File: src/rtl/switch_egress_pkg.sv
// ----------------------------------------------------------------------------
// switch_egress_pkg
// Shared types and widths for the switch egress stage: the packet word that
// travels through the per-port FIFOs and the source tag of the merged stream.
// Build option: SWITCH_EGRESS_STATS_EN adds saturating per-port drop counters.
// ----------------------------------------------------------------------------
package switch_egress_pkg;

  localparam int ADDR_W = 8;
  localparam int DATA_W = 16;
  localparam int CNT_W  = 16;

  typedef struct packed {
    logic [ADDR_W-1:0] addr;
    logic [DATA_W-1:0] data;
  } pkt_t;

  typedef enum logic {
    SRC_A = 1'b0,
    SRC_B = 1'b1
  } src_e;

  // Round-robin step: the pointer alternates between the two ports.
  function automatic src_e other_src(input src_e s);
    return (s == SRC_A) ? SRC_B : SRC_A;
  endfunction

endpackage

File: src/rtl/switch_egress_fifo.sv
// ----------------------------------------------------------------------------
// switch_egress_fifo
// Small synchronous FIFO holding one port's routed words.
//   i_clk       clock
//   i_rst       synchronous active-high reset (empties the FIFO)
//   i_push      write request; ignored while full (the word is lost upstream)
//   i_push_data word to write
//   i_pop       read request; ignored while empty
//   o_pop_data  head-of-queue word, valid whenever o_empty is low
//   o_empty     no words stored
//   o_count     occupancy, 0..DEPTH
// A pop in the same cycle as a push at full does not make room: the full
// decision uses the count registered at the edge.
// Build option: none (SWITCH_EGRESS_STATS_EN is handled in the top level).
// ----------------------------------------------------------------------------
module switch_egress_fifo
  import switch_egress_pkg::*;
#(
  parameter int DEPTH = 4
) (
  input  logic                   i_clk,
  input  logic                   i_rst,
  input  logic                   i_push,
  input  pkt_t                   i_push_data,
  input  logic                   i_pop,
  output pkt_t                   o_pop_data,
  output logic                   o_empty,
  output logic [$clog2(DEPTH):0] o_count
);

  localparam int               PTR_W    = $clog2(DEPTH);
  localparam logic [PTR_W:0]   CNT_FULL = (PTR_W+1)'(DEPTH);
  localparam logic [PTR_W:0]   CNT_ONE  = (PTR_W+1)'(1);
  localparam logic [PTR_W-1:0] PTR_ONE  = PTR_W'(1);

  pkt_t             r_mem [DEPTH];
  logic [PTR_W-1:0] r_wr_ptr;
  logic [PTR_W-1:0] r_rd_ptr;
  logic [PTR_W:0]   r_count;

  logic w_full;
  logic w_do_push;
  logic w_do_pop;

  assign w_full     = (r_count == CNT_FULL);
  assign o_empty    = (r_count == '0);
  assign w_do_push  = i_push && !w_full;
  assign w_do_pop   = i_pop && !o_empty;
  // Head word is read combinationally so a word pushed in cycle N can be
  // moved to the output register at the end of cycle N+1.
  assign o_pop_data = r_mem[r_rd_ptr];
  assign o_count    = r_count;

  // Storage carries no reset; the pointers and count define what is valid.
  always_ff @(posedge i_clk) begin
    if (w_do_push) begin
      r_mem[r_wr_ptr] <= i_push_data;
    end
  end

  always_ff @(posedge i_clk) begin
    if (i_rst) begin
      r_wr_ptr <= '0;
      r_rd_ptr <= '0;
      r_count  <= '0;
    end else begin
      if (w_do_push) begin
        r_wr_ptr <= r_wr_ptr + PTR_ONE;
      end
      if (w_do_pop) begin
        r_rd_ptr <= r_rd_ptr + PTR_ONE;
      end
      case ({w_do_push, w_do_pop})
        2'b10:   r_count <= r_count + CNT_ONE;
        2'b01:   r_count <= r_count - CNT_ONE;
        default: r_count <= r_count;
      endcase
    end
  end

endmodule

File: src/rtl/switch_egress_arb.sv
// ----------------------------------------------------------------------------
// switch_egress_arb
// Egress stage behind the address-routing switch. Each routed port (A, B) is
// buffered in its own FIFO; a round-robin arbiter merges them into a single
// valid/ready stream tagged with the source port. Words arriving at a full
// FIFO are dropped and reported with a one-cycle pulse.
//   clock                 single clock
//   rst                   synchronous active-high reset
//   vld_a/addr_a/data_a   port A word (no ready, cannot be stalled)
//   vld_b/addr_b/data_b   port B word
//   out_vld/out_rdy       output handshake
//   out_addr/out_data     output word
//   out_src               source of the output word: 0 = A, 1 = B
//   drop_a/drop_b         registered pulse, one cycle after an overflowing word
//   drop_cnt_a/drop_cnt_b saturating drop counters
//                         (only when SWITCH_EGRESS_STATS_EN is defined)
// ----------------------------------------------------------------------------
module switch_egress_arb
  import switch_egress_pkg::*;
#(
  parameter int DEPTH = 4
) (
  input  logic              clock,
  input  logic              rst,
  input  logic              vld_a,
  input  logic [ADDR_W-1:0] addr_a,
  input  logic [DATA_W-1:0] data_a,
  input  logic              vld_b,
  input  logic [ADDR_W-1:0] addr_b,
  input  logic [DATA_W-1:0] data_b,
  output logic              out_vld,
  input  logic              out_rdy,
  output logic [ADDR_W-1:0] out_addr,
  output logic [DATA_W-1:0] out_data,
  output logic              out_src,
  output logic              drop_a,
`ifdef SWITCH_EGRESS_STATS_EN
  output logic              drop_b,
  output logic [CNT_W-1:0]  drop_cnt_a,
  output logic [CNT_W-1:0]  drop_cnt_b
`else
  output logic              drop_b
`endif
);

  localparam int             PTR_W    = $clog2(DEPTH);
  localparam logic [PTR_W:0] CNT_FULL = (PTR_W+1)'(DEPTH);

  // Per-port views, index 0 = A, 1 = B (matches src_e encoding).
  logic [1:0]     w_in_vld;
  pkt_t           w_in_pkt [2];
  pkt_t           w_head   [2];
  logic [1:0]     w_empty;
  logic [PTR_W:0] w_count  [2];
  logic [1:0]     w_pop;
  logic [1:0]     w_drop_next;

  logic           w_free;
  logic           w_grant_vld;
  src_e           w_grant_src;
  pkt_t           w_grant_pkt;

  logic           r_out_vld;
  pkt_t           r_out_pkt;
  src_e           r_out_src;
  src_e           r_rr_ptr;

  assign w_in_vld    = {vld_b, vld_a};
  assign w_in_pkt[0] = '{addr: addr_a, data: data_a};
  assign w_in_pkt[1] = '{addr: addr_b, data: data_b};

  genvar gi;
  generate
    for (gi = 0; gi < 2; gi++) begin : g_port
      switch_egress_fifo #(
        .DEPTH (DEPTH)
      ) u_fifo (
        .i_clk       (clock),
        .i_rst       (rst),
        .i_push      (w_in_vld[gi]),
        .i_push_data (w_in_pkt[gi]),
        .i_pop       (w_pop[gi]),
        .o_pop_data  (w_head[gi]),
        .o_empty     (w_empty[gi]),
        .o_count     (w_count[gi])
      );

      // Overflow judged on the count registered at this edge, so a pop in
      // the same cycle never rescues the incoming word.
      assign w_drop_next[gi] = w_in_vld[gi] && (w_count[gi] == CNT_FULL);

      logic r_drop;
      always_ff @(posedge clock) begin
        if (rst) begin
          r_drop <= 1'b0;
        end else begin
          r_drop <= w_drop_next[gi];
        end
      end

`ifdef SWITCH_EGRESS_STATS_EN
      logic [CNT_W-1:0] r_drop_cnt;
      always_ff @(posedge clock) begin
        if (rst) begin
          r_drop_cnt <= '0;
        end else if (w_drop_next[gi] && (r_drop_cnt != '1)) begin
          r_drop_cnt <= r_drop_cnt + CNT_W'(1);
        end
      end
`endif
    end
  endgenerate

  // Arbitration: the output register accepts a new word when it is empty or
  // being consumed this cycle. The round-robin pointer only matters when both
  // FIFOs have data; otherwise the single non-empty port wins.
  always_comb begin
    w_free      = !r_out_vld || out_rdy;
    w_grant_vld = w_free && (w_empty != 2'b11);
    w_grant_src = SRC_A;
    if (!w_empty[0] && !w_empty[1]) begin
      w_grant_src = r_rr_ptr;
    end else if (!w_empty[1]) begin
      w_grant_src = SRC_B;
    end
    w_pop[0]    = w_grant_vld && (w_grant_src == SRC_A);
    w_pop[1]    = w_grant_vld && (w_grant_src == SRC_B);
    w_grant_pkt = (w_grant_src == SRC_B) ? w_head[1] : w_head[0];
  end

  // Output register. While stalled (valid and not ready) nothing changes.
  always_ff @(posedge clock) begin
    if (rst) begin
      r_out_vld <= 1'b0;
      r_out_pkt <= '0;
      r_out_src <= SRC_A;
      r_rr_ptr  <= SRC_A;
    end else if (w_free) begin
      r_out_vld <= w_grant_vld;
      if (w_grant_vld) begin
        r_out_pkt <= w_grant_pkt;
        r_out_src <= w_grant_src;
        r_rr_ptr  <= other_src(r_rr_ptr);
      end
    end
  end

  assign out_vld  = r_out_vld;
  assign out_addr = r_out_pkt.addr;
  assign out_data = r_out_pkt.data;
  assign out_src  = (r_out_src == SRC_B);
  assign drop_a   = g_port[0].r_drop;
  assign drop_b   = g_port[1].r_drop;

`ifdef SWITCH_EGRESS_STATS_EN
  assign drop_cnt_a = g_port[0].r_drop_cnt;
  assign drop_cnt_b = g_port[1].r_drop_cnt;
`endif

endmodule

File: config.mk
export PLATFORM = asap7
export DESIGN_NAME = switch_egress_arb
export DESIGN_NICKNAME = d
export VERILOG_FILES = /design/src/rtl/switch_egress_pkg.sv /design/src/rtl/switch_egress_fifo.sv /design/src/rtl/switch_egress_arb.sv
export SDC_FILE = /design/constraint.sdc
export NUM_CORES = 1
export LEC_CHECK = 0
export BUFFER_PORTS_ARGS = -buffer_cell BUFx2_ASAP7_75t_R
export CORE_UTILIZATION = 50
export CORNER = BC
export DETAILED_ROUTE_END_ITERATION = 10
export GPL_TIMING_DRIVEN = 1
export PLACE_DENSITY = 0.7
export SETUP_SLACK_MARGIN = 30.0
export SKIP_CTS_REPAIR_TIMING = 1
export SLEW_MARGIN = 20
export SYNTH_ARGS = -nofsm -noshare
export SYNTH_HDL_FRONTEND = slang
export SYNTH_SLANG_ARGS = --single-unit
File: constraint.sdc
# times in ps, capacitances in fF
create_clock -name clock -period 380 [get_ports clock]
set_clock_uncertainty 10 [all_clocks]
set_input_delay 19 -clock clock [delete_from_list [all_inputs] [get_ports clock]]
set_output_delay 19 -clock clock [all_outputs]
set_load 1 [all_outputs]
==> impl_results.md, run 1 <==
- DRC errors left: 0
- M3 Routed Length: between 1000 and 1500 um
- Reg2reg end: g_port[0].u_fifo.r_mem[1][4]
- Routed M4 length: 246 um
- Synth Register Bits: between 200 and 250
- LEAKAGE: ~0.11 uW
- Clock Latency Late Sink: 75 ps
- Maximum VDD drop: between 6000 and 7000 uV
- Startpoint types: register
- GPL Wtd Cong: ~0.54
- Max-slew violation count: 0
- Ys async rst share: 0
- Failing checks: hold timing
- Via count of the routed design: roughly 11k
- DP Wirelength: between 1500 and 2000 um
- Antenna Cells: 0
- Final-report hold violation count: 6
- Arrival time at the worst endpoint: around 330 ps
- Port buffer count: 80
- CP peak stage delay: 59 ps
- Synth top area share: 0.444
- Tot Pwr: between 5000 and 6000 uW
- Root Buffer: BUFx4
- Worst Tran Pin Value: ~190 ps
- Final setup viols: 0
- F_max: 3650 MHz
- Mapped Area: between 150 and 200 sq um
- CTS clk-pin slew, worst paths: roughly 13 ps
- Syn Nets: between 1k and 1.5k
- H-tree levels: 1
- Total negative slack: 0 ps
- Die area: about 400 sq um
- P&R area growth vs syn: 20.0%
- CTS Buffer Depth: 3
- Hold Startpoint: out_rdy
- Critical Path RT: 437 ps
- MaxCap Viol Count: 0
- TritonCTS clock tree: done
- Worst Setup End Kind: register
- Cts bufs inserted: 28
- Top FF cell, synth: DFFHQNx1
- RSZ-0062 raised after global routing: no
- Cells taking the most area after synthesis: DFFHQNx1 44%, AO21x1 12%, NOR2x1 11%, NAND2x1 6.9%, OA21x2 6.5%
- DIE WIDTH: ~20 um
- PD cells: 27900 nW/um^2
- Status: finished with violations
- Layout cell share with drive strength beyond 1: 0.399
- Hold Path Class: in -> reg
- Post-synthesis cell count: between 1k and 1.5k
- Total I/O pin count: 81
- Fin crit share: 0.720
- Utilization after layout: 0.608
- WL M2: 1230 um
- Largest net degree at the start of global routing: between 70 and 80
- Hold Slack: -23.9 ps
- First-pass GRT wire length: 4550 um
- CP Capture Point: g_port[0].u_fifo.r_mem[1][4]
- Slew margin rel.: 0.412
- Nets: about 1.6k
- Synth area leader: DFFHQNx1
- Yosys cell types: 29
- Tmin final: 274 ps
- Worst R2R Setup Slack: 106 ps
- Total Routing Usage GR: 0.0894
- # clock sinks: 239
- GRT overflow: 0
- Reg2Reg Depth: 7
- Core ar.: just over 300 sq um
- CP startpoint: g_port[0].u_fifo.o_count[0]
- Vias/cell: between 6 and 7
- Crit path cell chain: AND2x4 > AOI21x1 > AND3x1 > BUFx6f > NOR2x1 > AO21x1 > BUFx2
- Syn_area_per_cell: ~0.13 sq um
- Reg-to-reg startpoint: g_port[0].u_fifo.o_count[0]
- Die H: about 20 um
- Final wirelength: a little over 3000 um
- Sequential share of the synthesized area: 0.444
- Vias in the first global route: ~9.0k
- Final ANT Viol Nets: 0
- DR pass1 iterations: 4
- Top post-synthesis cells by count: 239 x DFFHQNx1, 219 x AO21x1, 195 x NOR2x1
- WL/cell: roughly 1.8 um
- Setup Crit Path Kind: reg -> reg
- Rows: 65
- Slowest-stage cell, CP: AND3x1
- Yosys warnings: 1
- Initial DRC Count: 220
- Largest fanout on the critical path: 34
- Top sig layer: M5
- Starting Density: 0.506
- Most common cell in the netlist: DFFHQNx1
[how the worst min path moves through the flow]
stage	endpoint	slack [ps]	cells past startpoint
finish	out_vld	-24	4
detailed placement	out_src	22	2
global placement	out_src	22	2
global route	out_vld	-28	4
floorplan	out_src	5	1
CTS	out_src	-58	2
[critical path, delay by kind of cell, from the launching register on]
kind | cells | cell delay [ps]
AND/OR/NAND/NOR | 3 | 98
flip-flops | 1 | 55
AO/OA/AOI/OAI | 2 | 34
buffers and inverters | 2 | 49
[layout by cell type (no fill, tap or decap), types with 12 or more instances in the layout]
cell type,count
INVx1,141
AND3x1,12
AO21x1,219
DFFHQNx1,237
OA211x2,73
BUFx8,26
NAND2x1,124
NOR2x1,195
OA21x2,100
BUFx2,377
[kinds of logic (layout without fill, tap and decap cells)]
| logic type | after synthesis | in the layout | share of synthesized area |
|---|---|---|---|
| and+or+nand+nor | 365 | 365 | 0.207 |
| DFF | 239 | 239 | 0.444 |
| AOI/OAI and AO/OA | 401 | 401 | 0.249 |
| xor gates and xnor gates | 9 | 9 | 0.00920 |
| buffers and inverters | 226 | 573 | 0.0909 |
[state kept, by name (all words and copies together), names as in the netlist, 4 cells and up, named ones only]
register and cells:
g_port.u_fifo.r_wr_ptr 4, g_port.u_fifo.o_count 6, g_port.u_fifo.r_mem 192, g_port.u_fifo.r_rd_ptr 4, out_addr 8, out_data 16
[layer usage]
metal  global-route usage  vias up
M1                      -     4686
M2                  0.220     5984
M3                  0.178      442
M4                 0.0201       75
M5                 0.0163        0
M6                      0        0
M7                      0        -
[final cells by class]
cell class,count,area [sq um]
Fill cell,1677,122
Inverter,141,6.17
Clock buffer,49,7.35
Timing Repair Buffer,383,28.4
Sequential cell,239,69.7
Multi-Input combinational cell,775,72.9
Tap cell,130,3.79
[metrics by stage]
step | worst slack, ps | area (sq um) | cells | hold slack (ps)
6_report | 106 | 188 | 1717 | -23.9
5_1_grt | 103 | 188 | 1717 | -27.6
2_1_floorplan | 179 | 157 | 1240 | 5.33
4_1_cts | 126 | 167 | 1429 | -57.7
3_3_place_gp | 128 | 160 | 1380 | 21.8
3_5_place_dp | 126 | 160 | 1380 | 22.0
[power by group]
| part | switching, uW | internal [uW] |
|---|---|---|
| combinational | 941 | 1280 |
| clock | 337 | 478 |
| sequential | 389 | 1830 |
Note: power is estimated with default switching activity, not from simulation.
==> run 2: changes to the inputs <==
PLACE_DENSITY = 0.72   (was 0.7)
clock period = 235 ps   (was 380 ps; I/O delays follow)
==> impl_results.md, run 2 (synthesis results as in run 1) <==
- Status: finished, final reports clean (was finished with violations)
- Setup Crit Path Kind: reg -> reg (unchanged)
- Layout cell share with drive strength beyond 1: 0.414 (was 0.399)
- Startpoint types: register (unchanged)
- DP Wirelength: 1910 um (was 1900 um)
- DIE WIDTH: 19.7 um (unchanged)
- Max reg flops: 192 (unchanged)
- CTS clk-pin slew, worst paths: 13 ps (about the same)
- Fill cells: 1602 (was 1677)
- Largest Register: g_port.u_fifo.r_mem (unchanged)
- Tmin final: 207 ps (was 274 ps)
- Slew margin rel.: 0.751 (was 0.412)
- Total negative slack: 0 ps (unchanged)
- CP dominant cell by count: BUFx3
- Final setup viols: 0 (unchanged)
- Antenna Cells: 0 (unchanged)
- Final worst slack: 28.2 ps (was 106 ps)
- CTS Buffer Depth: 3 (unchanged)
- Clock Latency Late Sink: 75 ps (about the same)
- DRC errors left: 0 (unchanged)
- H-tree levels: 1 (unchanged)
- Fin cells: 1735 (was 1717)
- Die H: 19.7 um (unchanged)
- Final ANT Viol Nets: 0 (unchanged)
- Max-slew violation count: 0 (unchanged)
- Worst R2R Setup Slack: 28 ps (was 106 ps)
- Largest fanout on the critical path: 20 (was 34)
- Total Routing Usage GR: 0.0858 (was 0.0894)
- Starting Density: 0.506 (unchanged)
- Port buffer count: 80 (unchanged)
- P&R area growth vs syn: 22.3% (was 20.0%)
- Most frequent cells in the layout: 355 x BUFx2, 235 x DFFHQNx1, 219 x AO21x1, 195 x NOR2x1, 140 x INVx1 (was 377 x BUFx2, 237 x DFFHQNx1, 219 x AO21x1, 195 x NOR2x1, 141 x INVx1)
- TritonCTS clock tree: done (unchanged)
- Maximum VDD drop: 9300 uV (was 6660 uV)
- DR pass1 iterations: 4 (unchanged)
- Initial DRC Count: 250 (was 220)
- Final wirelength: 3140 um (was 3050 um)
- Fin crit share: 0.880 (was 0.720)
- WL/cell: 1.81 um (was 1.77 um)
- CP peak stage delay: 41 ps (was 59 ps)
- Worst Setup End Kind: register (unchanged)
- Worst Tran Pin Value: 79.6 ps (was 188 ps)
- Dpl ws: 22.1 ps (was 126 ps)
- # clock sinks: 239 (unchanged)
- Largest net degree at the start of global routing: 49 (was 73)
- GPL Wtd Cong: 0.540 (was 0.536)
- RSZ-0062 raised after global routing: yes (was no)
- Critical Path RT: 295 ps (was 437 ps)
- Final-report hold violation count: 0 (was 6)
- Top delay family on crit path: simple AND/OR/NAND/NOR gates (unchanged)
- Via count of the routed design: 11.3k (was 11.2k)
- Vias/cell: 6.52 (about the same)
- Core ar.: 310 sq um (unchanged)
- Root Buffer: BUFx4 (unchanged)
- Hold Slack: 3.51 ps (was -23.9 ps)
- Cts bufs inserted: 27 (was 28)
- Total I/O pin count: 81 (unchanged)
- MaxCap Viol Count: 0 (unchanged)
- Commonest non-fill, non-tap cell in the layout: BUFx2 (unchanged)
- Worst path bufs/invs: 2 (unchanged)
- Arrival time at the worst endpoint: 267 ps (was 331 ps)
- Rows: 65 (unchanged)
- Die area: 389 sq um (unchanged)
- LEAKAGE: 0.119 uW (was 0.112 uW)
- Slowest-stage cell, CP: DFFHQNx1 (was AND3x1)
- F_max: 4840 MHz (was 3650 MHz)
- GRT overflow: 0 (unchanged)
- Dpl cells: 1406 (was 1380)
- Nets: 1638 (was 1621)
- PD cells: 44000 nW/um^2 (was 27900 nW/um^2)
- First-pass GRT wire length: 4360 um (was 4550 um)
- Crit path cell chain: AND2x4 > BUFx3 > AOI21x1 > AND3x1 > BUFx3 > NOR2x1 > AO21x1 (was AND2x4 > AOI21x1 > AND3x1 > BUFx6f > NOR2x1 > AO21x1 > BUFx2)
- Tot Pwr: 8450 uW (was 5250 uW)
- Hold Path Class: in -> reg (unchanged)
- Vias in the first global route: 8789 (was 9031)
[run 2: cell type report]
type | count | area [sq um] | share of cell area
clock buffer | 48 | 6.91 | 0.0360
clock inverter | 1 | 0.0729 | 0.000380
inverter | 141 | 6.18 | 0.0322
multi-input combinational | 775 | 73.5 | 0.383
sequential | 239 | 69.8 | 0.363
tap | 130 | 3.79 | 0.0198
timing repair buffer | 401 | 31.7 | 0.165
[run 2: stage by stage]
step                cell area (sq um)  utilization
floorplan                         157            -
global placement                  163        0.527
detailed placement                163        0.527
CTS                               170        0.549
global route                      192        0.619
finish                            192        0.619
[run 2: worst min-delay path, cell delays in order]
cell	delay, ps
BUFx2	10
BUFx2	12
BUFx2	12
BUFx2	12
BUFx2	12
BUFx2	14
AO21x1	15
[run 2: power by group]
| part | leakage, uW | internal [uW] | switching, uW |
|---|---|---|---|
| logic | 0.0764 | 2050 | 1550 |
| clock network | 0.00579 | 720 | 547 |
| registers | 0.0367 | 2960 | 613 |
| total | 0.119 | 5730 | 2710 |
[run 2: path summary, 6_finish.rpt]
kind / startpoint / endpoint / depth (start not counted)
worst min-delay path: data_b[0] / g_port[1].u_fifo.r_mem[2][0] / 7
worst max register to register: g_port[0].u_fifo.o_count[1] / g_port[0].u_fifo.r_mem[0][22] / 7
worst min register to register: g_port[0].u_fifo.r_mem[3][10] / g_port[0].u_fifo.r_mem[3][10] / 2
worst max-delay path: g_port[0].u_fifo.o_count[1] / g_port[0].u_fifo.r_mem[0][22] / 7
[run 2: layer usage]
layer  vias up  global-route usage  wire, um
M7           -                   0         0
M6           0                   0         0
M5           0              0.0181        64
M4          77              0.0207       263
M3         494               0.166      1530
M2        6014               0.213      1280
M1        4721                   -         -
